The PDK used here is ASAP7 with modified .lib files: the timing, capacitance and power values were changed, while the .lef, .gds and wire RC files are unchanged. All results below are for the modified .lib, and differ from what the original PDK gives.

**config.mk**
```make
export PLATFORM = asap7
export DESIGN_NAME = real_div_seq_flat
export DESIGN_NICKNAME = d
export VERILOG_FILES = /design/src/rtl/real_div_seq_if.sv /design/src/rtl/real_div_seq.sv /design/src/flat_wrapper.sv
export SDC_FILE = /design/constraint.sdc
export NUM_CORES = 1
export LEC_CHECK = 0
export BC_NLDM_LIB_FILES = /design/modified/asap7sc7p5t_AO_RVT_FF_nldm_211120.lib /design/modified/asap7sc7p5t_INVBUF_RVT_FF_nldm_220122.lib /design/modified/asap7sc7p5t_OA_RVT_FF_nldm_211120.lib /design/modified/asap7sc7p5t_SIMPLE_RVT_FF_nldm_211120.lib /design/modified/asap7sc7p5t_SEQ_RVT_FF_nldm_220123.lib
export BUFFER_PORTS_ARGS = -buffer_cell BUFx2_ASAP7_75t_R
export CORE_ASPECT_RATIO = 1.5
export CORE_MARGIN = 1
export CORE_UTILIZATION = 62
export CORNER = BC
export CTS_BUF_LIST = BUFx8_ASAP7_75t_R
export DETAILED_ROUTE_END_ITERATION = 10
export PLACE_DENSITY = 0.85
export SLEW_MARGIN = 20
export SYNTH_ARGS = -nofsm -noshare
export SYNTH_HDL_FRONTEND = slang
export SYNTH_SLANG_ARGS = --single-unit
```
**constraint.sdc**
```tcl
# times in ps, capacitances in fF
create_clock -name clk -period 480 [get_ports clk]
set_clock_uncertainty 5 [all_clocks]
set_input_delay 144 -clock clk [delete_from_list [all_inputs] [get_ports clk]]
set_output_delay 144 -clock clk [all_outputs]
set_load 0.5 [all_outputs]
```
**src/rtl/real_div_seq_if.sv**
```systemverilog
// rtl/real_div_seq_if.sv - operand/result handshake bundle for real_div_seq
// Purpose: groups the operand and result valid/ready channels and the exception flags.
// Ports (signals):
//   in_valid, in_ready          operand handshake
//   op1, op2                    dividend, divisor (WIDTH bits)
//   out_valid, out_ready        result handshake
//   res                         quotient op1/op2 (WIDTH bits)
//   div_by_zero, invalid, overflow, underflow, inexact   exception flags for res
// Modports: master drives operands and out_ready; slave is the divider.
interface real_div_seq_if #(
    parameter int WIDTH = 32
) ();
    logic             in_valid;
    logic             in_ready;
    logic [WIDTH-1:0] op1;
    logic [WIDTH-1:0] op2;
    logic             out_valid;
    logic             out_ready;
    logic [WIDTH-1:0] res;
    logic             div_by_zero;
    logic             invalid;
    logic             overflow;
    logic             underflow;
    logic             inexact;

    modport master (
        output in_valid, op1, op2, out_ready,
        input  in_ready, out_valid, res, div_by_zero, invalid, overflow, underflow, inexact
    );

    modport slave (
        input  in_valid, op1, op2, out_ready,
        output in_ready, out_valid, res, div_by_zero, invalid, overflow, underflow, inexact
    );
endinterface

```
**src/rtl/real_div_seq.sv**
```systemverilog
// rtl/real_div_seq.sv - sequential IEEE-754 divider, radix-2 restoring, round to nearest-even
// Purpose: res = op1 / op2 with one quotient bit per cycle; denormal inputs read as zero,
//          denormal results flush to zero.
// Ports:
//   clk     rising-edge clock
//   rst_n   asynchronous active-low reset
//   bus     real_div_seq_if.slave: in_valid/in_ready/op1/op2 in, out_valid/out_ready/res/flags out
module real_div_seq #(
    parameter bit IS_DOUBLE  = 1'b0,
    parameter int WIDTH      = IS_DOUBLE ? 64 : 32,
    parameter int EXPONENT_W = IS_DOUBLE ? 11 : 8,
    parameter int MANTISSA_W = IS_DOUBLE ? 52 : 23
) (
    input  logic          clk,
    input  logic          rst_n,
    real_div_seq_if.slave bus
);
    localparam int N     = MANTISSA_W + 3;
    localparam int EW2   = EXPONENT_W + 2;
    localparam int CNT_W = $clog2(N);

    localparam logic signed [EW2-1:0] BIAS     = EW2'((1 << (EXPONENT_W - 1)) - 1);
    localparam logic signed [EW2-1:0] EXP_MAX  = EW2'((1 << EXPONENT_W) - 1);
    localparam logic signed [EW2-1:0] EXP_ONE  = EW2'(1);
    localparam logic signed [EW2-1:0] EXP_ZERO = EW2'(0);
    localparam logic [CNT_W-1:0]      CNT_LAST = CNT_W'(N - 1);
    localparam logic [WIDTH-1:0]      QNAN     =
        {1'b0, {EXPONENT_W{1'b1}}, 1'b1, {(MANTISSA_W-1){1'b0}}};

    typedef enum logic [1:0] {S_IDLE, S_DIVIDE, S_ROUND, S_DONE} state_t;

    state_t                  state_q, state_d;
    logic                    sign_q, sign_d;
    logic signed [EW2-1:0]   exp_q, exp_d;
    logic [MANTISSA_W+1:0]   rem_q, rem_d;
    logic [MANTISSA_W:0]     div_q, div_d;
    logic [N-1:0]            quo_q, quo_d;
    logic [CNT_W-1:0]        cnt_q, cnt_d;
    logic [WIDTH-1:0]        res_q, res_d;
    logic                    dbz_q, dbz_d;
    logic                    inv_q, inv_d;
    logic                    ovf_q, ovf_d;
    logic                    unf_q, unf_d;
    logic                    inx_q, inx_d;

    // Operand field decode
    logic                  s1, s2, zero1, zero2, inf1, inf2, nan1, nan2, sign_in;
    logic [EXPONENT_W-1:0] e1, e2;
    logic [MANTISSA_W-1:0] f1, f2;

    assign s1      = bus.op1[WIDTH-1];
    assign s2      = bus.op2[WIDTH-1];
    assign e1      = bus.op1[WIDTH-2 -: EXPONENT_W];
    assign e2      = bus.op2[WIDTH-2 -: EXPONENT_W];
    assign f1      = bus.op1[MANTISSA_W-1:0];
    assign f2      = bus.op2[MANTISSA_W-1:0];
    assign sign_in = s1 ^ s2;
    // A zero exponent field is zero regardless of fraction (denormals read as zero)
    assign zero1   = (e1 == '0);
    assign zero2   = (e2 == '0);
    assign inf1    = (&e1) & ~(|f1);
    assign inf2    = (&e2) & ~(|f2);
    assign nan1    = (&e1) & (|f1);
    assign nan2    = (&e2) & (|f2);

    // Restoring division step: the remainder stays below 2*divisor, so it fits in M+2 bits
    logic [MANTISSA_W+1:0] div_ext, diff, rem_next;
    logic                  q_bit;

    assign div_ext  = {1'b0, div_q};
    assign q_bit    = (rem_q >= div_ext);
    assign diff     = rem_q - div_ext;
    assign rem_next = q_bit ? diff : rem_q;

    // Normalize and round. The quotient lies in (0.5, 2); when its MSB is clear the
    // implied one sits one bit lower, so every field moves down one position.
    logic                  norm, guard, low, sticky, round_up, carry, rnd_inexact;
    logic                  rnd_ovf, rnd_unf;
    logic [MANTISSA_W-1:0] frac_n;
    logic [MANTISSA_W:0]   mant_r;
    logic signed [EW2-1:0] exp_n, exp_r;

    assign norm        = quo_q[N-1];
    assign frac_n      = norm ? quo_q[N-2:2] : quo_q[N-3:1];
    assign guard       = norm ? quo_q[1] : quo_q[0];
    assign low         = norm & quo_q[0];
    assign sticky      = |rem_q;
    assign round_up    = guard & (low | sticky | frac_n[0]);
    // Carry out of the fraction means 1.11..1 rounded up to 2.0: fraction is already zero
    assign mant_r      = {1'b0, frac_n} + {{MANTISSA_W{1'b0}}, round_up};
    assign carry       = mant_r[MANTISSA_W];
    assign exp_n       = norm ? exp_q : exp_q - EXP_ONE;
    assign exp_r       = carry ? exp_n + EXP_ONE : exp_n;
    assign rnd_inexact = guard | low | sticky;
    assign rnd_ovf     = (exp_r >= EXP_MAX);
    assign rnd_unf     = (exp_r <= EXP_ZERO);

    always_comb begin
        state_d = state_q;
        sign_d  = sign_q;
        exp_d   = exp_q;
        rem_d   = rem_q;
        div_d   = div_q;
        quo_d   = quo_q;
        cnt_d   = cnt_q;
        res_d   = res_q;
        dbz_d   = dbz_q;
        inv_d   = inv_q;
        ovf_d   = ovf_q;
        unf_d   = unf_q;
        inx_d   = inx_q;
        case (state_q)
            S_IDLE: begin
                if (bus.in_valid) begin
                    sign_d = sign_in;
                    if (nan1 | nan2 | (zero1 & zero2) | (inf1 & inf2)) begin
                        state_d = S_DONE;
                        res_d   = QNAN;
                        {dbz_d, inv_d, ovf_d, unf_d, inx_d} = 5'b01000;
                    end else if (zero2 & ~inf1) begin
                        state_d = S_DONE;
                        res_d   = {sign_in, {EXPONENT_W{1'b1}}, {MANTISSA_W{1'b0}}};
                        {dbz_d, inv_d, ovf_d, unf_d, inx_d} = 5'b10000;
                    end else if (inf1) begin
                        state_d = S_DONE;
                        res_d   = {sign_in, {EXPONENT_W{1'b1}}, {MANTISSA_W{1'b0}}};
                        {dbz_d, inv_d, ovf_d, unf_d, inx_d} = 5'b00000;
                    end else if (zero1 | inf2) begin
                        state_d = S_DONE;
                        res_d   = {sign_in, {(WIDTH-1){1'b0}}};
                        {dbz_d, inv_d, ovf_d, unf_d, inx_d} = 5'b00000;
                    end else begin
                        state_d = S_DIVIDE;
                        exp_d   = $signed({2'b00, e1}) - $signed({2'b00, e2}) + BIAS;
                        rem_d   = {1'b0, 1'b1, f1};
                        div_d   = {1'b1, f2};
                        quo_d   = '0;
                        cnt_d   = '0;
                    end
                end
            end
            S_DIVIDE: begin
                quo_d = {quo_q[N-2:0], q_bit};
                rem_d = rem_next << 1;
                cnt_d = cnt_q + CNT_W'(1);
                if (cnt_q == CNT_LAST) begin
                    state_d = S_ROUND;
                end
            end
            S_ROUND: begin
                state_d = S_DONE;
                dbz_d   = 1'b0;
                inv_d   = 1'b0;
                if (rnd_ovf) begin
                    res_d = {sign_q, {EXPONENT_W{1'b1}}, {MANTISSA_W{1'b0}}};
                    {ovf_d, unf_d, inx_d} = 3'b101;
                end else if (rnd_unf) begin
                    res_d = {sign_q, {(WIDTH-1){1'b0}}};
                    {ovf_d, unf_d, inx_d} = 3'b011;
                end else begin
                    res_d = {sign_q, exp_r[EXPONENT_W-1:0], mant_r[MANTISSA_W-1:0]};
                    {ovf_d, unf_d, inx_d} = {2'b00, rnd_inexact};
                end
            end
            S_DONE: begin
                if (bus.out_ready) begin
                    state_d = S_IDLE;
                end
            end
            default: state_d = S_IDLE;
        endcase
    end

    always_ff @(posedge clk or negedge rst_n) begin
        if (!rst_n) begin
            state_q <= S_IDLE;
            sign_q  <= 1'b0;
            exp_q   <= '0;
            rem_q   <= '0;
            div_q   <= '0;
            quo_q   <= '0;
            cnt_q   <= '0;
            res_q   <= '0;
            dbz_q   <= 1'b0;
            inv_q   <= 1'b0;
            ovf_q   <= 1'b0;
            unf_q   <= 1'b0;
            inx_q   <= 1'b0;
        end else begin
            state_q <= state_d;
            sign_q  <= sign_d;
            exp_q   <= exp_d;
            rem_q   <= rem_d;
            div_q   <= div_d;
            quo_q   <= quo_d;
            cnt_q   <= cnt_d;
            res_q   <= res_d;
            dbz_q   <= dbz_d;
            inv_q   <= inv_d;
            ovf_q   <= ovf_d;
            unf_q   <= unf_d;
            inx_q   <= inx_d;
        end
    end

    assign bus.in_ready    = (state_q == S_IDLE);
    assign bus.out_valid   = (state_q == S_DONE);
    assign bus.res         = res_q;
    assign bus.div_by_zero = dbz_q;
    assign bus.invalid     = inv_q;
    assign bus.overflow    = ovf_q;
    assign bus.underflow   = unf_q;
    assign bus.inexact     = inx_q;
endmodule

```
**src/flat_wrapper.sv**
```systemverilog
// flat-port wrapper written by rule: the top's interface ports become plain ports
module real_div_seq_flat 
#(
    parameter bit IS_DOUBLE  = 1'b0,
    parameter int WIDTH      = IS_DOUBLE ? 64 : 32,
    parameter int EXPONENT_W = IS_DOUBLE ? 11 : 8,
    parameter int MANTISSA_W = IS_DOUBLE ? 52 : 23
)
  (clk, rst_n, bus_in_valid, bus_op1, bus_op2, bus_out_ready, bus_in_ready, bus_out_valid, bus_res, bus_div_by_zero, bus_invalid, bus_overflow, bus_underflow, bus_inexact);
  real_div_seq_if #(.WIDTH(WIDTH)) bus_i ();
  input  logic clk;
  input  logic rst_n;
  input wire logic [$bits(bus_i.in_valid)-1:0] bus_in_valid;
  input wire logic [$bits(bus_i.op1)-1:0] bus_op1;
  input wire logic [$bits(bus_i.op2)-1:0] bus_op2;
  input wire logic [$bits(bus_i.out_ready)-1:0] bus_out_ready;
  output wire logic [$bits(bus_i.in_ready)-1:0] bus_in_ready;
  output wire logic [$bits(bus_i.out_valid)-1:0] bus_out_valid;
  output wire logic [$bits(bus_i.res)-1:0] bus_res;
  output wire logic [$bits(bus_i.div_by_zero)-1:0] bus_div_by_zero;
  output wire logic [$bits(bus_i.invalid)-1:0] bus_invalid;
  output wire logic [$bits(bus_i.overflow)-1:0] bus_overflow;
  output wire logic [$bits(bus_i.underflow)-1:0] bus_underflow;
  output wire logic [$bits(bus_i.inexact)-1:0] bus_inexact;
  assign bus_i.in_valid = bus_in_valid;
  assign bus_i.op1 = bus_op1;
  assign bus_i.op2 = bus_op2;
  assign bus_i.out_ready = bus_out_ready;
  assign bus_in_ready = bus_i.in_ready;
  assign bus_out_valid = bus_i.out_valid;
  assign bus_res = bus_i.res;
  assign bus_div_by_zero = bus_i.div_by_zero;
  assign bus_invalid = bus_i.invalid;
  assign bus_overflow = bus_i.overflow;
  assign bus_underflow = bus_i.underflow;
  assign bus_inexact = bus_i.inexact;
  real_div_seq #(.IS_DOUBLE(IS_DOUBLE), .WIDTH(WIDTH), .EXPONENT_W(EXPONENT_W), .MANTISSA_W(MANTISSA_W)) u_core (.clk(clk), .rst_n(rst_n), .bus(bus_i));
endmodule
```
**asap7_excerpts/config.mk**
```make
# From asap7/config.mk (excerpt)
# A value set with ?= is a default, which the design's own settings replace.
export DONT_USE_CELLS          = *x1p*_ASAP7* *xp*_ASAP7*
export DONT_USE_CELLS          += SDF* ICG*
export IO_PLACER_H             ?= M4
export IO_PLACER_V             ?= M5
export PLACE_DENSITY ?= 0.60
export MIN_ROUTING_LAYER       ?= M2
export MIN_CLK_ROUTING_LAYER   ?= M4
export MAX_ROUTING_LAYER       ?= M7
```
**asap7_excerpts/tech.lef**
```lef
# From asap7/lef/asap7_tech_1x_201209.lef (excerpt)
LAYER M2
  TYPE ROUTING ;
  DIRECTION HORIZONTAL ;
  WIDTH 0.018 ;
  PITCH 0.045 0.036 ;
END M2
LAYER M3
  TYPE ROUTING ;
  DIRECTION VERTICAL ;
  PITCH 0.036 ;
  WIDTH 0.018 ;
END M3
LAYER M4
  TYPE ROUTING ;
  DIRECTION HORIZONTAL ;
  PITCH 0.048 ;
  WIDTH 0.024 ;
END M4
LAYER M5
  TYPE ROUTING ;
  DIRECTION VERTICAL ;
  PITCH 0.048 ;
  WIDTH 0.024 ;
END M5
LAYER M6
  TYPE ROUTING ;
  DIRECTION HORIZONTAL ;
  PITCH 0.064 ;
  WIDTH 0.032 ;
END M6
LAYER M7
  TYPE ROUTING ;
  DIRECTION VERTICAL ;
  PITCH 0.064 ;
  WIDTH 0.032 ;
  TYPE ROUTING ;
  DIRECTION VERTICAL ;
END M7
# From asap7/lef/asap7sc7p5t_28_R_1x_220121a.lef (excerpt)
SITE asap7sc7p5t
  CLASS CORE ;
  SIZE 0.054 BY 0.270 ;
END asap7sc7p5t
```
**asap7_excerpts/setRC.tcl**
```tcl
# From asap7/setRC.tcl (excerpt)
# kohm/um and fF/um, for estimates until the routed wires are extracted.
set_layer_rc -layer M2 -resistance 4.62311E-02 -capacitance 1.84542E-01
set_layer_rc -layer M3 -resistance 3.63251E-02 -capacitance 1.53955E-01
set_layer_rc -layer M4 -resistance 2.03083E-02 -capacitance 1.89434E-01
set_layer_rc -layer M5 -resistance 1.93005E-02 -capacitance 1.71593E-01
set_layer_rc -layer M6 -resistance 1.18619E-02 -capacitance 1.76146E-01
set_layer_rc -layer M7 -resistance 1.25311E-02 -capacitance 1.47030E-01
set_wire_rc -signal -resistance 3.23151E-02 -capacitance 1.73323E-01
set_wire_rc -clock -resistance 5.13971E-02 -capacitance 1.44549E-01
```
**asap7_excerpts/modified/cells.lib**
```liberty
/* Modified .lib (not the original ASAP7 values) */
/* Excerpt of the modified library that the flow read. It holds, for a selection of cell families,
   the type with the most total area after synthesis of the first run. It also covers part of the
   worst setup path after layout of the first run. Delay tables are given for some arcs of that
   path, cut to the rows and columns near its slews and loads. Where several tables fit an arc's
   edges, the slowest sets its delay; tables that set no delay on this path are left out. Further
   tables are examples, with their first few index points only. All files have the units and
   conditions of the first. Other cells, attributes and tables are omitted. */
/* /design/modified/asap7sc7p5t_AO_RVT_FF_nldm_211120.lib (modified) */
library (asap7sc7p5t_AO_RVT_FF_nldm_211120) {
  delay_model : table_lookup;
  capacitive_load_unit (1,ff);
  leakage_power_unit : "1pW";
  time_unit : "1ps";
  voltage_unit : "1V";
  nom_voltage : 0.77;
  lu_table_template (delay_template_7x7_x1) {
    variable_1 : input_net_transition;
    variable_2 : total_output_net_capacitance;
  }
  cell (AO21x1_ASAP7_75t_R) {
    area : 0.08748;
    leakage_power () {
      value : 33.6262;
    }
    pin (Y) {
      direction : output;
      function : "(A1 * A2) + (B)";
      timing () {
        related_pin : "B";
        timing_sense : positive_unate;
        timing_type : combinational;
        when : "(!A1 * A2)";
        cell_fall (delay_template_7x7_x1) {
          index_1 ("5, 10");
          index_2 ("1.44, 2.88");
          values ( \
            "19.5725, 23.8959", \
            "20.8454, 25.1559" \
          );
        }
      }
    }
    pin (A1) {
      direction : input;
      capacitance : 0.545607;
      rise_capacitance : 0.545607;
      fall_capacitance : 0.538205;
    }
    pin (A2) {
      direction : input;
      capacitance : 0.558072;
      rise_capacitance : 0.558072;
      fall_capacitance : 0.557921;
    }
    pin (B) {
      direction : input;
      capacitance : 0.558327;
      rise_capacitance : 0.5516;
      fall_capacitance : 0.558327;
    }
  }
}
/* /design/modified/asap7sc7p5t_INVBUF_RVT_FF_nldm_220122.lib (modified) */
library (asap7sc7p5t_INVBUF_RVT_FF_nldm_211120) {
  lu_table_template (delay_template_7x7_x1) {
    variable_1 : input_net_transition;
    variable_2 : total_output_net_capacitance;
  }
  cell (BUFx2_ASAP7_75t_R) {
    area : 0.0729;
    leakage_power () {
      value : 69.5829;
    }
    pin (Y) {
      direction : output;
      function : "A";
      timing () {
        related_pin : "A";
        timing_sense : positive_unate;
        timing_type : combinational;
        cell_rise (delay_template_7x7_x1) {
          index_1 ("5, 10");
          index_2 ("1.44, 2.88, 5.76");
          values ( \
            "11.293, 13.3283, 16.9373", \
            "12.65, 14.6801, 18.2912" \
          );
        }
      }
    }
    pin (A) {
      direction : input;
      capacitance : 0.657828;
      rise_capacitance : 0.657828;
      fall_capacitance : 0.657445;
    }
  }
  cell (INVx1_ASAP7_75t_R) {
    area : 0.04374;
    leakage_power () {
      value : 26.093;
    }
    pin (Y) {
      direction : output;
      function : "!A";
    }
    pin (A) {
      direction : input;
      capacitance : 0.676879;
      rise_capacitance : 0.676841;
      fall_capacitance : 0.676879;
    }
  }
  cell (INVx4_ASAP7_75t_R) {
    area : 0.08748;
    pin (Y) {
      direction : output;
      function : "!A";
      timing () {
        related_pin : "A";
        timing_sense : negative_unate;
        timing_type : combinational;
        cell_rise (delay_template_7x7_x1) {
          index_1 ("40, 80, 160");
          index_2 ("2.88, 5.76, 11.52");
          values ( \
            "13.0841, 17.7484, 25.0817", \
            "17.5367, 23.9068, 33.6392", \
            "24.1637, 32.4832, 45.6417" \
          );
        }
      }
    }
    pin (A) {
      direction : input;
      capacitance : 2.56737;
      rise_capacitance : 2.56737;
      fall_capacitance : 2.56371;
    }
  }
}
/* /design/modified/asap7sc7p5t_OA_RVT_FF_nldm_211120.lib (modified) */
library (asap7sc7p5t_OA_RVT_FF_nldm_211120) {
  lu_table_template (delay_template_7x7_x1) {
    variable_1 : input_net_transition;
    variable_2 : total_output_net_capacitance;
  }
  cell (OA21x2_ASAP7_75t_R) {
    area : 0.10206;
    leakage_power () {
      value : 95.8983;
    }
    pin (Y) {
      direction : output;
      function : "(A1 * B) + (A2 * B)";
      timing () {
        related_pin : "A1";
        timing_sense : positive_unate;
        timing_type : combinational;
        cell_fall (delay_template_7x7_x1) {
          index_1 ("10, 20");
          index_2 ("11.52, 23.04");
          values ( \
            "28.3935, 40.5253", \
            "30.2629, 42.389" \
          );
        }
      }
    }
    pin (A1) {
      direction : input;
      capacitance : 0.828598;
      rise_capacitance : 0.817561;
      fall_capacitance : 0.828598;
    }
    pin (A2) {
      direction : input;
      capacitance : 0.868977;
      rise_capacitance : 0.868977;
      fall_capacitance : 0.868884;
    }
    pin (B) {
      direction : input;
      capacitance : 0.85267;
      rise_capacitance : 0.85267;
      fall_capacitance : 0.843198;
    }
  }
}
/* /design/modified/asap7sc7p5t_SIMPLE_RVT_FF_nldm_211120.lib (modified) */
library (asap7sc7p5t_SIMPLE_RVT_FF_nldm_250407) {
  lu_table_template (delay_template_7x7) {
    variable_1 : input_net_transition;
    variable_2 : total_output_net_capacitance;
  }
  power_lut_template (power_template_7x7) {
    variable_1 : input_transition_time;
    variable_2 : total_output_net_capacitance;
  }
  cell (AND2x2_ASAP7_75t_R) {
    area : 0.08748;
    cell_leakage_power : 50.2642;
    leakage_power () {
      value : 50.2642;
    }
    pin (Y) {
      direction : output;
      function : "(A * B)";
      internal_power () {
        related_pin : "B";
        rise_power (power_template_7x7) {
          index_1 ("5, 10, 20");
          index_2 ("1.44, 2.88");
          values ( \
            "0.398457, 0.411763", \
            "0.392432, 0.404063", \
            "0.38485, 0.392044" \
          );
        }
      }
    }
    pin (A) {
      direction : input;
      capacitance : 0.62208;
      rise_capacitance : 0.62208;
      fall_capacitance : 0.60966;
    }
    pin (B) {
      direction : input;
      capacitance : 0.634712;
      rise_capacitance : 0.633753;
      fall_capacitance : 0.634712;
    }
  }
  cell (AND3x1_ASAP7_75t_R) {
    area : 0.08748;
    pin (Y) {
      direction : output;
      function : "(A * B * C)";
      timing () {
        related_pin : "B";
        timing_sense : positive_unate;
        timing_type : combinational;
        cell_fall (delay_template_7x7) {
          index_1 ("40, 80");
          index_2 ("1.44, 2.88, 5.76");
          values ( \
            "21.9176, 25.7036, 32.875", \
            "27.2818, 31.1845, 38.3615" \
          );
        }
      }
    }
    pin (A) {
      direction : input;
      capacitance : 0.718654;
      rise_capacitance : 0.717664;
      fall_capacitance : 0.718654;
    }
    pin (B) {
      direction : input;
      capacitance : 0.673692;
      rise_capacitance : 0.673692;
      fall_capacitance : 0.661404;
    }
    pin (C) {
      direction : input;
      capacitance : 0.709959;
      rise_capacitance : 0.709959;
      fall_capacitance : 0.696826;
    }
  }
  cell (MAJx2_ASAP7_75t_R) {
    area : 0.13122;
    cell_leakage_power : 72.8107;
    leakage_power () {
      value : 72.8107;
    }
    pin (Y) {
      direction : output;
      function : "(A * B) + (A * C) + (B * C)";
      timing () {
        related_pin : "A";
        timing_sense : positive_unate;
        timing_type : combinational;
        cell_rise (delay_template_7x7) {
          index_1 ("5, 10");
          index_2 ("1.44, 2.88, 5.76");
          values ( \
            "15.0712, 17.4029, 21.3918", \
            "16.3811, 18.7092, 22.6884" \
          );
        }
      }
    }
    pin (A) {
      direction : input;
      capacitance : 0.871317;
      rise_capacitance : 0.871317;
      fall_capacitance : 0.870914;
    }
    pin (B) {
      direction : input;
      capacitance : 1.65092;
      rise_capacitance : 1.63634;
      fall_capacitance : 1.65092;
    }
    pin (C) {
      direction : input;
      capacitance : 1.42172;
      rise_capacitance : 1.41835;
      fall_capacitance : 1.42172;
    }
  }
  cell (NAND2x1_ASAP7_75t_R) {
    area : 0.08748;
    cell_leakage_power : 34.3207;
    leakage_power () {
      value : 34.3207;
    }
    pin (Y) {
      direction : output;
      function : "(!A) + (!B)";
    }
    pin (A) {
      direction : input;
      capacitance : 1.23004;
      rise_capacitance : 1.23004;
      fall_capacitance : 1.19165;
    }
    pin (B) {
      direction : input;
      capacitance : 1.23183;
      rise_capacitance : 1.22999;
      fall_capacitance : 1.23183;
    }
  }
  cell (NAND3x1_ASAP7_75t_R) {
    area : 0.16038;
    pin (Y) {
      direction : output;
      function : "(!A) + (!B) + (!C)";
      timing () {
        related_pin : "B";
        timing_sense : negative_unate;
        timing_type : combinational;
        cell_rise (delay_template_7x7) {
          index_1 ("40, 80");
          index_2 ("5.76, 11.52");
          values ( \
            "26.906, 38.7579", \
            "35.9833, 49.5289" \
          );
        }
      }
    }
    pin (A) {
      direction : input;
      capacitance : 1.61958;
      rise_capacitance : 1.61455;
      fall_capacitance : 1.61958;
    }
    pin (B) {
      direction : input;
      capacitance : 1.57543;
      rise_capacitance : 1.57543;
      fall_capacitance : 1.52427;
    }
    pin (C) {
      direction : input;
      capacitance : 1.52009;
      rise_capacitance : 1.52009;
      fall_capacitance : 1.46343;
    }
  }
  cell (NOR2x1_ASAP7_75t_R) {
    area : 0.08748;
    cell_leakage_power : 21.5603;
    leakage_power () {
      value : 21.5603;
    }
    pin (Y) {
      direction : output;
      function : "(!A * !B)";
    }
    pin (A) {
      direction : input;
      capacitance : 1.12212;
      rise_capacitance : 1.08433;
      fall_capacitance : 1.12212;
    }
    pin (B) {
      direction : input;
      capacitance : 1.13732;
      rise_capacitance : 1.13732;
      fall_capacitance : 1.1353;
    }
  }
  cell (NOR3x2_ASAP7_75t_R) {
    area : 0.2916;
    pin (Y) {
      direction : output;
      function : "(!A * !B * !C)";
      timing () {
        related_pin : "A";
        timing_sense : negative_unate;
        timing_type : combinational;
        cell_fall (delay_template_7x7) {
          index_1 ("20, 40, 80");
          index_2 ("11.52, 23.04");
          values ( \
            "19.8359, 31.1741", \
            "24.87, 36.428", \
            "32.1605, 46.4768" \
          );
        }
      }
    }
    pin (A) {
      direction : input;
      capacitance : 2.98748;
      rise_capacitance : 2.98748;
      fall_capacitance : 2.97665;
    }
    pin (B) {
      direction : input;
      capacitance : 2.9205;
      rise_capacitance : 2.81838;
      fall_capacitance : 2.9205;
    }
    pin (C) {
      direction : input;
      capacitance : 2.71084;
      rise_capacitance : 2.60067;
      fall_capacitance : 2.71084;
    }
  }
  cell (OR3x1_ASAP7_75t_R) {
    area : 0.08748;
    cell_leakage_power : 59.7015;
    leakage_power () {
      value : 59.7015;
    }
    pin (Y) {
      direction : output;
      function : "(A) + (B) + (C)";
      timing () {
        related_pin : "A";
        timing_sense : positive_unate;
        timing_type : combinational;
        cell_rise (delay_template_7x7) {
          index_1 ("5, 10, 20");
          index_2 ("0.72, 1.44");
          values ( \
            "6.09117, 7.36032", \
            "6.94924, 8.21999", \
            "8.1213, 9.41035" \
          );
        }
      }
    }
    pin (A) {
      direction : input;
      capacitance : 0.666769;
      rise_capacitance : 0.666769;
      fall_capacitance : 0.665516;
    }
    pin (B) {
      direction : input;
      capacitance : 0.625451;
      rise_capacitance : 0.613489;
      fall_capacitance : 0.625451;
    }
    pin (C) {
      direction : input;
      capacitance : 0.659193;
      rise_capacitance : 0.645826;
      fall_capacitance : 0.659193;
    }
  }
  cell (TIEHIx1_ASAP7_75t_R) {
    area : 0.04374;
    cell_leakage_power : 0.752416;
    leakage_power () {
      value : 0.752416;
    }
    pin (H) {
      direction : output;
      function : "1";
    }
  }
  cell (XNOR2x2_ASAP7_75t_R) {
    area : 0.16038;
    cell_leakage_power : 111.143;
    leakage_power () {
      value : 111.143;
    }
    pin (Y) {
      direction : output;
      function : "(A * B) + (!A * !B)";
      internal_power () {
        related_pin : "B";
        rise_power (power_template_7x7) {
          index_1 ("5, 10");
          index_2 ("1.44, 2.88, 5.76");
          values ( \
            "1.30689, 1.32751, 1.34501", \
            "1.2944, 1.31379, 1.33236" \
          );
        }
      }
    }
    pin (A) {
      direction : input;
      capacitance : 1.158;
      rise_capacitance : 1.15114;
      fall_capacitance : 1.158;
    }
    pin (B) {
      direction : input;
      capacitance : 1.08534;
      rise_capacitance : 1.08534;
      fall_capacitance : 0.982492;
    }
  }
  cell (XOR2x1_ASAP7_75t_R) {
    area : 0.17496;
    pin (Y) {
      direction : output;
      function : "(A * !B) + (!A * B)";
      timing () {
        related_pin : "B";
        timing_sense : positive_unate;
        timing_type : combinational;
        when : "!A";
        cell_fall (delay_template_7x7) {
          index_1 ("10, 20");
          index_2 ("1.44, 2.88");
          values ( \
            "13.4119, 15.1178", \
            "15.5953, 17.2997" \
          );
        }
      }
    }
    pin (A) {
      direction : input;
      capacitance : 1.81948;
      rise_capacitance : 1.81948;
      fall_capacitance : 1.80584;
    }
    pin (B) {
      direction : input;
      capacitance : 1.8157;
      rise_capacitance : 1.8157;
      fall_capacitance : 1.75001;
    }
  }
}
/* /design/modified/asap7sc7p5t_SEQ_RVT_FF_nldm_220123.lib (modified) */
library (asap7sc7p5t_SEQ_RVT_FF_nldm_220123) {
  lu_table_template (delay_template_7x7) {
    variable_1 : input_net_transition;
    variable_2 : total_output_net_capacitance;
  }
  power_lut_template (passive_power_template_7x1) {
    variable_1 : input_transition_time;
  }
  cell (DFFASRHQNx1_ASAP7_75t_R) {
    area : 0.37908;
    leakage_power () {
      value : 114.403;
    }
    pin (QN) {
      direction : output;
      function : "IQN";
      timing () {
        related_pin : "CLK";
        timing_sense : non_unate;
        timing_type : rising_edge;
        cell_fall (delay_template_7x7) {
          index_1 ("10, 20");
          index_2 ("11.52, 23.04, 46.08");
          values ( \
            "79.3369, 109.263, 167.124", \
            "82.3635, 112.283, 170.109" \
          );
        }
      }
    }
    pin (CLK) {
      direction : input;
      capacitance : 0.56353;
      rise_capacitance : 0.56353;
      fall_capacitance : 0.563313;
      internal_power () {
        when : "(!D * !RESETN * !SETN * !QN)";
        rise_power (passive_power_template_7x1) {
          index_1 ("5, 10");
          values ( \
            "0.24084, 0.237355" \
          );
        }
      }
    }
    pin (D) {
      direction : input;
      capacitance : 0.69824;
      rise_capacitance : 0.69824;
      fall_capacitance : 0.694972;
    }
    pin (RESETN) {
      direction : input;
      capacitance : 0.899258;
      rise_capacitance : 0.899258;
      fall_capacitance : 0.896339;
    }
    pin (SETN) {
      direction : input;
      capacitance : 1.3042;
      rise_capacitance : 1.30156;
      fall_capacitance : 1.3042;
    }
    ff (IQN,IQNN) {
      clear : "!SETN";
      clocked_on : "CLK";
      next_state : "!D";
      preset : "!RESETN";
    }
  }
}
```
Results with the modified .lib:
## The excerpt's cells in the synthesized netlist of the first run

Instances and area:

| cell type | number | area of all instances (um^2) |
|---|---|---|
| DFFASRHQNx1 | 130 | 49.280 |
| XNOR2x2 | 83 | 13.312 |
| AND2x2 | 85 | 7.436 |
| AO21x1 | 85 | 7.436 |
| INVx1 | 127 | 5.555 |
| OA21x2 | 51 | 5.205 |
| OR3x1 | 59 | 5.161 |
| NAND2x1 | 49 | 4.287 |
| BUFx2 | 43 | 3.135 |
| AND3x1 | 29 | 2.537 |
| NOR2x1 | 27 | 2.362 |
| MAJx2 | 13 | 1.706 |
| NAND3x1 | 2 | 0.321 |
| NOR3x2 | 1 | 0.292 |
| XOR2x1 | 1 | 0.175 |
| INVx4 | 1 | 0.087 |
| TIEHIx1 | 1 | 0.044 |
| other types (30) | 247 | 30.924 |
| total | 1034 | 139.254 |

## Cell delays on the worst setup path of the routed design of the first run

With extracted wires. A load is pins plus wire; the timer also models wire resistance, so a delay can differ from the table's value at that load.

- Path kind: reg-to-reg
- Clock arrival at the launching flip-flop: 43.3 ps

Arc by arc:

| cell type | pins | transitions | input wire delay (ps) | slew at the input (ps) | fanout | load capacitance (fF) | arc delay (ps) | output arrival (ps) |
|---|---|---|---|---|---|---|---|---|
| DFFASRHQNx1 | CLK->QN | rise->fall | 0.0 | 11.9 | 17 | 14.73 | 85.8 | 129.1 |
| INVx4 | A->Y | fall->rise | 5.6 | 96.7 | 12 | 10.31 | 33.3 | 168.0 |
| AOI211x1 | A1->Y | rise->fall | 1.7 | 46.0 | 4 | 4.78 | 40.6 | 210.3 |
| NAND3x1 | B->Y | fall->rise | 0.4 | 65.7 | 6 | 7.69 | 36.6 | 247.3 |
| NOR3x2 | A->Y | rise->fall | 1.2 | 49.1 | 13 | 14.25 | 28.3 | 276.8 |
| AND3x1 | B->Y | fall->fall | 3.1 | 41.4 | 2 | 1.54 | 22.3 | 302.2 |
| AND2x2 | B->Y | fall->fall | 0.2 | 11.4 | 1 | 0.69 | 15.6 | 318.0 |
| AO21x1 | B->Y | fall->fall | 0.1 | 6.6 | 1 | 1.88 | 21.2 | 339.3 |
| XOR2x1 | B->Y | fall->fall | 0.1 | 15.3 | 2 | 1.94 | 15.1 | 354.5 |
| OA21x2 | A1->Y | fall->fall | 0.2 | 13.9 | 22 | 17.92 | 32.3 | 387.1 |
| OA211x2 | A1->Y | fall->fall | 3.1 | 49.0 | 8 | 8.69 | 37.2 | 427.4 |
| AOI22x1 | B1->Y | fall->rise | 1.3 | 28.8 | 1 | 0.99 | 16.9 | 445.6 |

- Arrival: 445.7 ps
- Required time: 501.0 ps
- Slack: 55.3 ps

Results with the modified .lib:
==> key figures, run 1 <==
Run status
  • Status: finished, final reports clean

STA
  • RSZ-0062 raised after global routing: no
  • Final Setup Violations: 0
  • F_max: 2350 MHz
  • Slew @ Worst Pin: 134 ps
  • Part of the cycle the worst path needs: 88.5%
  • Final TNS setup: 0 ps
  • Final Critical Period: 425 ps
  • Hold Fails Final Rpt: 0
  • Worst setup margin: 55.3 ps
  • Relative slew slack: 58.2%
  • Slew Viols, Final: 0

Route
  • DRC Markers: 0
  • Routed len/inst: 2.10 um
  • M4 WL: 277 um
  • WL M3: 1700 um
  • Total wire length: 2930 um
  • Via-to-Cell Ratio: 7.31
  • Antenna Nets Post-Route: 0
  • M2 Wirelength: 849 um
  • DR vias: 10200
  • Initial drt markers: 212
  • Drt pass-1 iters: 4

Setup path
  • Critical path depth: 11
  • R2R Path End: u_core.bus.res[26]
  • CP delay by family, top: compound AO/OA/AOI/OAI gates
  • CP max FO: 22
  • Critical Path, Cell by Cell: INVx4, AOI211x1, NAND3x1, NOR3x2, AND3x1, AND2x2, AO21x1, XOR2x1, OA21x2, OA211x2, AOI22x1
  • Kind of critical path: register to register
  • WP data required: 501 ps
  • Setup crit end kind: register
  • R2R depth: 11
  • Critical Path Max Stage Delay: 86 ps
  • Slowest cell on the critical path: DFFASRHQNx1
  • Worst r2r src: u_core.quo_q[25]
  • Setup crit end: u_core.bus.res[26]
  • Startpoint types: register
  • CP bufs+invs: 1
  • Arr. time, crit path: 446 ps
  • Worst setup path start: u_core.quo_q[25]
  • R2R Setup Slk: 55 ps

Clocking
  • Clock Path Buffers: 2
  • CTS Buf Count: 17
  • # resized after CTS: 0
  • Hold_buf cts: 0
  • Clock Latency Late Sink: 45 ps
  • CTS Root Cell: BUFx8
  • H-tree depth: 4
  • Clock sinks: 130
  • Number of setup buffers added after CTS: 0
  • CTS tree: built
  • Clock transition at path regs: 12 ps

Pwr
  • Max IR drop VDD: 5.55 mV
  • Int Power: 1.98 mW
  • Power per cell area: 22100 mW/mm^2
  • Logic pwr share: 66.6%
  • Static leakage: 56.6 nW
  • Switch share: 43.4%
  • Sequential power share: 20.9%
  • Clock group share of total power: 12.6%
  • Sw power: 1.52 mW

Layout
  • P&R area growth vs syn: 13.6%
  • Antenna diode count: 0
  • Number of nets in the layout: 1326
  • Share of cells above drive strength 1: 35.8%
  • Commonest cells after routing, fill and taps aside: DFFASRHQNx1, TIEHIx1, INVx1, BUFx2

Floorplanning
  • Core area: 221 sq um
  • Initial cell density of the core: 63.1%
  • Die area: 290 sq um
  • Die width: 14.2 um
  • # IOs: 107
  • Die height: 20.4 um
  • # rows: 67

Global route
  • Pin count of the biggest net entering global routing: 59
  • Via count of the first global-routing pass: 9620
  • First-pass GRT wire length: 4630 um
  • GRT overflow: 0
  • Gr usage total: 12.6%

Yosys
  • Synth Flop Type: DFFASRHQNx1
  • Yosys warns: 1
  • Post-Syn Instances: 1034
  • Mapped Area: 139 sq um
  • Seq/Total Area, Yosys: 35.4%
  • Synth async-reset ratio: 100%
  • Yosys reg bits: 130
  • Number of distinct library cells after synthesis: 47
  • Syn Area/Cell: 0.135 sq um

Worst hold path
  • Cells on Worst Hold Path: 1
  • HP Class: register to register
  • Hold_sp: u_core.bus.res[23]

Run
  • Max Cap Viol: 0

Placement
  • Gpl congestion: 0.583
  • Post-DP HPWL: 2300 um
  • Setup Slack @ Placement: 19.2 ps
  • Port-buffer cells: 106
## cells by family after synthesis
family | count (synthesis) | synth area share [%]
fa+ha+maj | 20 | 2.25
xor+xnor | 100 | 11.5
compound gates | 285 | 22.6
simple gates | 319 | 21.1
buf+inv | 179 | 7.10
flops | 130 | 35.4
other cells | 1 | 0.0314
## synth_stat cells (2+ instances only)
cell	instances	area (sq um)
NAND2x1	49	4.29
AOI211x1	4	0.700
AO32x1	31	3.62
BUFx6f	7	1.02
OA222x2	2	0.350
OR5x1	7	0.816
AO22x1	7	0.919
OR4x1	18	1.84
AO21x1	85	7.44
DFFASRHQNx1	130	49.3
AND3x1	29	2.54
AOI22x1	11	1.60
MAJx2	13	1.71
AND4x1	16	1.63
NAND3x1	2	0.321
OAI21x1	33	3.85
OR2x2	15	1.31
AO221x1	4	0.583
XNOR2x1	2	0.350
OA211x2	28	3.27
AND2x2	85	7.44
INVx1	127	5.55
AOI21x1	19	2.22
XOR2x2	14	2.25
FAx1	7	1.43
AND5x1	5	0.583
BUFx2	43	3.13
OA21x2	51	5.21
OAI22x1	6	0.875
XNOR2x2	83	13.3
OR3x1	59	5.16
NOR2x1	27	2.36
## per-stage QoR
stage          hold WS (ps)  area [sq um]  power (mW)  util [%]  std cells
5_1_grt                38.3           158        3.60      71.7       1398
2_1_floorplan          35.4           145        2.80         -       1163
3_3_place_gp           36.6           154        3.02      69.6       1366
3_5_place_dp           36.9           154        3.04      69.6       1366
6_report               36.9           158        3.50      71.7       1398
4_1_cts                37.1           158        3.48      71.7       1398
## per-layer routing
layer / GRT usage (%) / part of all wire [%] / vias to the layer above
M1: - / - / 3853
M2: 23.7 / 29 / 5661
M3: 30.3 / 58 / 627
M4: 3.02 / 9.5 / 81
M5: 3.54 / 3.4 / 0
M6: 0 / 0 / 0
M7: 0 / 0 / -
## worst min-delay path by stage
| stage | to | slack (ps) |
|---|---|---|
| final | u_core.bus.res[23] | 37 |
| after global routing | u_core.bus.res[2] | 38 |
| after CTS | u_core.bus.res[23] | 37 |
| after detailed placement | u_core.bus.res[23] | 37 |
| after global placement | u_core.bus.res[26] | 37 |
| after floorplan | u_core.bus.res[23] | 35 |
## power by group through the flow
| stage | Combinational (mW) | Clock, mW | Sequential [mW] |
|---|---|---|---|
| after global placement | 2.29 | 0 | 0.729 |
| after CTS | 2.32 | 0.439 | 0.729 |
| final | 2.33 | 0.439 | 0.731 |
| after floorplan | 2.13 | 0 | 0.671 |
| after detailed placement | 2.31 | 0 | 0.734 |
| after global routing | 2.40 | 0.454 | 0.743 |
## sequential cells by signal, summed over array words and instances (netlist names)
name / flops
u_core.bus.div_by_zero: 1
u_core.bus.underflow: 1
u_core.bus.invalid: 1
u_core.bus.res: 32
u_core.quo_q: 26
u_core.bus.overflow: 1
u_core.state_q: 2
u_core.exp_q: 10
u_core.bus.inexact: 1
u_core.sign_q: 1
u_core.cnt_q: 5
u_core.div_q: 24
u_core.rem_q: 25
## area by class of cell
cell class	count	area (sq um)
multi-input cells	724	80.0
fillers	1147	62.5
flip-flops and latches	130	49.3
repair buffers	120	9.14
tie cells	130	5.69
inverters	128	5.64
well taps	134	3.91
clock buffers	20	3.50
clock inverters	12	1.05
Power figures use the tool's default switching activity.
==> run 2, diff against run 1 <==
BUFFER_PORTS_ARGS = -buffer_cell BUFx3_ASAP7_75t_R   (was -buffer_cell BUFx2_ASAP7_75t_R)
Results with the modified .lib:
==> run 2 against run 1 <==
Die area unchanged. Register-to-register slack better by 15 ps. Worst setup slack better by 11 ps. First-iteration DRC count up 40%. Non-clock buffer count down 2. Total power down 0.54%. Core utilization up 0.36 points. Critical path depth up 4. Combinational power about the same. Sequential share of layout area down 0.16 points. Count of clock-buffer cells in the layout down 2.
==> key figures, run 2 (synthesis gave the netlist of run 1 again) <==
Setup path
  • R2R depth: 12
  • Kind of critical path: input pin to register
  • Worst r2r src: u_core.quo_q[25]
  • Startpoint types: input pin
  • Critical Path, Cell by Cell: BUFx3, INVx1, NAND2x1, MAJx2, FAx1, INVx1, FAx1, FAx1, INVx1, FAx1, FAx1, AO32x1, INVx1, AND3x1, AOI21x1
  • R2R Path End: u_core.bus.res[27]
  • Arr. time, crit path: 435 ps
  • R2R Setup Slk: 71 ps
  • WP data required: 501 ps
  • Setup crit end kind: register
  • Most frequent CP cell: FAx1
  • Slowest cell on the critical path: FAx1
  • CP max FO: 4
  • Critical Path Max Stage Delay: 61 ps

Clocking
  • # resized after CTS: 0
  • Number of setup buffers added after CTS: 0
  • Clock Path Buffers: 2
  • CTS Root Cell: BUFx8
  • Clock transition at path regs: 11 ps
  • CTS tree: built
  • H-tree depth: 4
  • CTS Buf Count: 17
  • Clock Latency Late Sink: 45 ps
  • Hold_buf cts: 0
  • Clock sinks: 130

Pwr
  • Power per cell area: 21900 mW/mm^2
  • Static leakage: 58.1 nW
  • Max IR drop VDD: 6.21 mV

STA
  • Slew @ Worst Pin: 165 ps
  • Hold Fails Final Rpt: 0
  • Part of the cycle the worst path needs: 86.3%
  • Relative slew slack: 48.4%
  • Final Critical Period: 414 ps
  • Slew Viols, Final: 0
  • Final hold slack: 36.8 ps
  • RSZ-0062 raised after global routing: no
  • Final TNS setup: 0 ps
  • Worst setup margin: 65.9 ps
  • Final Setup Violations: 0
  • F_max: 2410 MHz

Layout
  • Max reg flops: 32
  • Number of nets in the layout: 1324
  • Antenna diode count: 0
  • Layout fillers: 1151
  • Share of cells above drive strength 1: 35.5%
  • P&R area growth vs syn: 14.2%
  • Commonest cells after routing, fill and taps aside: DFFASRHQNx1, TIEHIx1, INVx1, BUFx3

Route
  • Via-to-Cell Ratio: 7.30
  • DRC Markers: 0
  • M4 WL: 268 um
  • DR vias: 10200
  • Routed len/inst: 2.10 um
  • Antenna Nets Post-Route: 0
  • WL M3: 1700 um
  • Total wire length: 2930 um
  • Initial drt markers: 296
  • Drt pass-1 iters: 4
  • M2 Wirelength: 854 um

Global route
  • Gr usage total: 12.6%
  • Pin count of the biggest net entering global routing: 54
  • GRT overflow: 0
  • Via count of the first global-routing pass: 9481
  • First-pass GRT wire length: 4640 um

Run status
  • Status: finished, final reports clean

Worst hold path
  • Cells on Worst Hold Path: 1
  • Hold_sp: u_core.bus.res[30]
  • Hold EP: u_core.bus.res[30]
  • HP Class: register to register

Run
  • Max Cap Viol: 0

Floorplanning
  • Die width: 14.2 um
  • # rows: 67
  • Die area: 290 sq um
  • Die height: 20.4 um
  • # IOs: 107
  • Core area: 221 sq um
  • Initial cell density of the core: 63.1%

Placement
  • Gpl congestion: 0.575
  • Port-buffer cells: 106
  • Post-DP HPWL: 2280 um
  • Setup Slack @ Placement: 22.8 ps
-- run 2: worst max-delay path by stage --
stage,cells past startpoint,from,to
3_3_place_gp,15,bus_op1[23],u_core.exp_q[8]
6_report,15,bus_op1[23],u_core.exp_q[8]
2_1_floorplan,14,bus_op1[23],u_core.exp_q[8]
3_5_place_dp,15,bus_op1[23],u_core.exp_q[8]
5_1_grt,12,u_core.quo_q[25],u_core.bus.res[27]
4_1_cts,15,bus_op1[23],u_core.exp_q[8]
-- run 2: report_power, final --
| group | leakage [nW] | switching (mW) | internal (mW) | total [mW] |
|---|---|---|---|---|
| clock network | 2.71 | 0.182 | 0.224 | 0.407 |
| logic | 46.6 | 1.07 | 1.28 | 2.35 |
| registers | 8.76 | 0.258 | 0.467 | 0.725 |
-- run 2: cell type report --
class	count	area [sq um]	area share, %
multi-input combinational	724	80.0	50.3
sequential	130	49.3	31.0
timing repair buffer	118	10.4	6.53
tie	130	5.69	3.58
inverter	128	5.64	3.55
tap	134	3.91	2.46
clock buffer	18	3.15	1.98
clock inverter	13	0.962	0.605
-- run 2: per-layer routing --
metal,vias up,track usage (%),part of all wire [%]
M1,3847,-,-
M3,579,30.1,58
M6,0,0,0
M5,0,3.50,3.5
M2,5674,23.8,29
M4,79,3.02,9.1
M7,-,0,0
-- run 2: through the flow --
step | cell area [sq um] | utilization, % | power [mW] | cells
2_1_floorplan | 145 | - | 2.80 | 1163
6_report | 159 | 72.0 | 3.48 | 1395
3_5_place_dp | 155 | 70.2 | 3.06 | 1364
3_3_place_gp | 155 | 70.2 | 3.03 | 1364
5_1_grt | 159 | 72.0 | 3.59 | 1395
4_1_cts | 159 | 72.0 | 3.47 | 1395
-- run 2: critical path, delay by kind of cell --
kind | cells | cell delay, ps
buffers and inverters | 5 | 62
AO/OA/AOI/OAI | 2 | 46
AND/OR/NAND/NOR | 2 | 24
adder cells (fa/ha/maj) | 6 | 156
==> run 3, diff against run 2 <==
GPL_TIMING_DRIVEN = 0   (was unset)
Results with the modified .lib:
==> run 3 against run 2 <==
Fmax fell by 0.75%. Flip-flop and latch count unchanged. Register-to-register slack gained 14 ps. Hold slack improved by 0.13 ps. Count of clock-buffer cells in the layout increased by 2. Non-clock buffer count grew 42. Total power up 3.8%. Cell count is 3.1% higher. Via count up 3.9%. Critical path depth did not move. Routed wire length up 8.1%. Largest cell class unchanged.
==> key figures, run 3 (synthesis gave the netlist of run 1 again) <==
Layout
  • Antenna diode count: 0
  • Number of nets in the layout: 1366
  • Share of cells above drive strength 1: 37.5%
  • Commonest non-fill, non-tap cell in the layout: INVx1
  • End-of-flow core utilization: 74.0%
  • P&R area growth vs syn: 17.3%
  • Commonest cells after routing, fill and taps aside: INVx1, DFFASRHQNx1, TIEHIx1, BUFx3
  • Max reg flops: 32

Floorplanning
  • Die width: 14.2 um
  • Die height: 20.4 um
  • Die area: 290 sq um
  • # IOs: 107
  • # rows: 67
  • Core area: 221 sq um
  • Initial cell density of the core: 63.1%

STA
  • Relative slew slack: 65.1%
  • Hold Fails Final Rpt: 0
  • Final TNS setup: 0 ps
  • Final hold slack: 36.9 ps
  • Slew Viols, Final: 0
  • Part of the cycle the worst path needs: 86.9%
  • Final Critical Period: 417 ps
  • Worst setup margin: 62.7 ps
  • RSZ-0062 raised after global routing: no
  • F_max: 2400 MHz
  • Final Setup Violations: 0
  • Slew @ Worst Pin: 112 ps

Placement
  • Gpl congestion: 0.593
  • Post-DP HPWL: 2580 um
  • Port-buffer cells: 106
  • Setup Slack @ Placement: 19.6 ps

Setup path
  • Worst setup path start: bus_op1[23]
  • Kind of critical path: input pin to register
  • WP data required: 502 ps
  • Worst r2r src: u_core.rem_q[0]
  • Arr. time, crit path: 439 ps
  • Startpoint types: input pin
  • CP max FO: 4
  • Setup crit end kind: register

Global route
  • GRT overflow: 0
  • Via count of the first global-routing pass: 9916
  • Pin count of the biggest net entering global routing: 37
  • Gr usage total: 13.6%
  • First-pass GRT wire length: 4910 um

Pwr
  • Power, Total: 3.61 mW
  • Static leakage: 61.2 nW
  • Max IR drop VDD: 5.18 mV
  • Power per cell area: 22100 mW/mm^2

Route
  • DRC Markers: 0
  • Routed len/inst: 2.20 um
  • Antenna Nets Post-Route: 0
  • DR vias: 10600
  • Via-to-Cell Ratio: 7.35
  • Total wire length: 3170 um
  • Initial drt markers: 275
  • Drt pass-1 iters: 4

Run
  • Max Cap Viol: 0

Clocking
  • Clock Latency Late Sink: 46 ps
  • CTS tree: built
  • H-tree depth: 4
  • Number of setup buffers added after CTS: 0
  • Clock Path Buffers: 2
  • Clock sinks: 130
  • Clock transition at path regs: 11 ps
  • CTS Root Cell: BUFx8
  • CTS Buf Count: 17
  • Hold_buf cts: 0
  • # resized after CTS: 0

Worst hold path
  • HP Class: register to register
  • Hold_sp: u_core.bus.res[25]

Run status
  • Status: finished, final reports clean
[run 3: report_power, final]
part / switching [mW] / total (mW) / internal (mW)
combinational: 1.13 / 2.48 / 1.34
clock: 0.179 / 0.426 / 0.246
sequential: 0.241 / 0.708 / 0.467
[run 3: layout make-up]
type	instances	area, sq um
Tap cell	134	3.91
Clock inverter	12	0.860
Timing Repair Buffer	109	10.2
Clock buffer	20	3.50
Tie cell	130	5.69
Multi-Input combinational cell	724	80.0
Fill cell	1175	57.4
Buffer	51	4.24
Inverter	128	5.64
Sequential cell	130	49.3
[run 3: per-stage QoR]
step	instance area, sq um	cells
after floorplan	145	1163
after global placement	158	1403
after detailed placement	159	1406
after CTS	163	1438
after global routing	163	1438
final	163	1438
[run 3: worst paths after layout]
path | end | slack (ps) | cells past startpoint
max reg2reg | u_core.rem_q[19] | 85 | 13
min in group asynchronous | u_core.rem_q[5] | 94 | 1
max | u_core.exp_q[8] | 63 | 15
max in group asynchronous | u_core.div_q[22] | 305 | 2
min | u_core.bus.res[25] | 37 | 1
min reg2reg | u_core.bus.res[25] | 37 | 1
[run 3: critical path: stages]
cell and delay, ps:
BUFx3 10, INVx1 10, NAND2x1 10, MAJx2 21
FAx1 14, INVx1 15, FAx1 25, FAx1 18
INVx1 18, FAx1 20, FAx1 62, AO32x1 37
INVx1 9, AND3x1 14, AOI21x1 10
[run 3: routing by layer]
layer	vias to the layer above	track usage (%)	wire length (um)
M7	-	0	0
M6	0	0	0
M5	0	4.27	128
M4	92	3.09	321
M3	688	32.9	1850
M2	5861	25.2	865
M1	3933	-	-
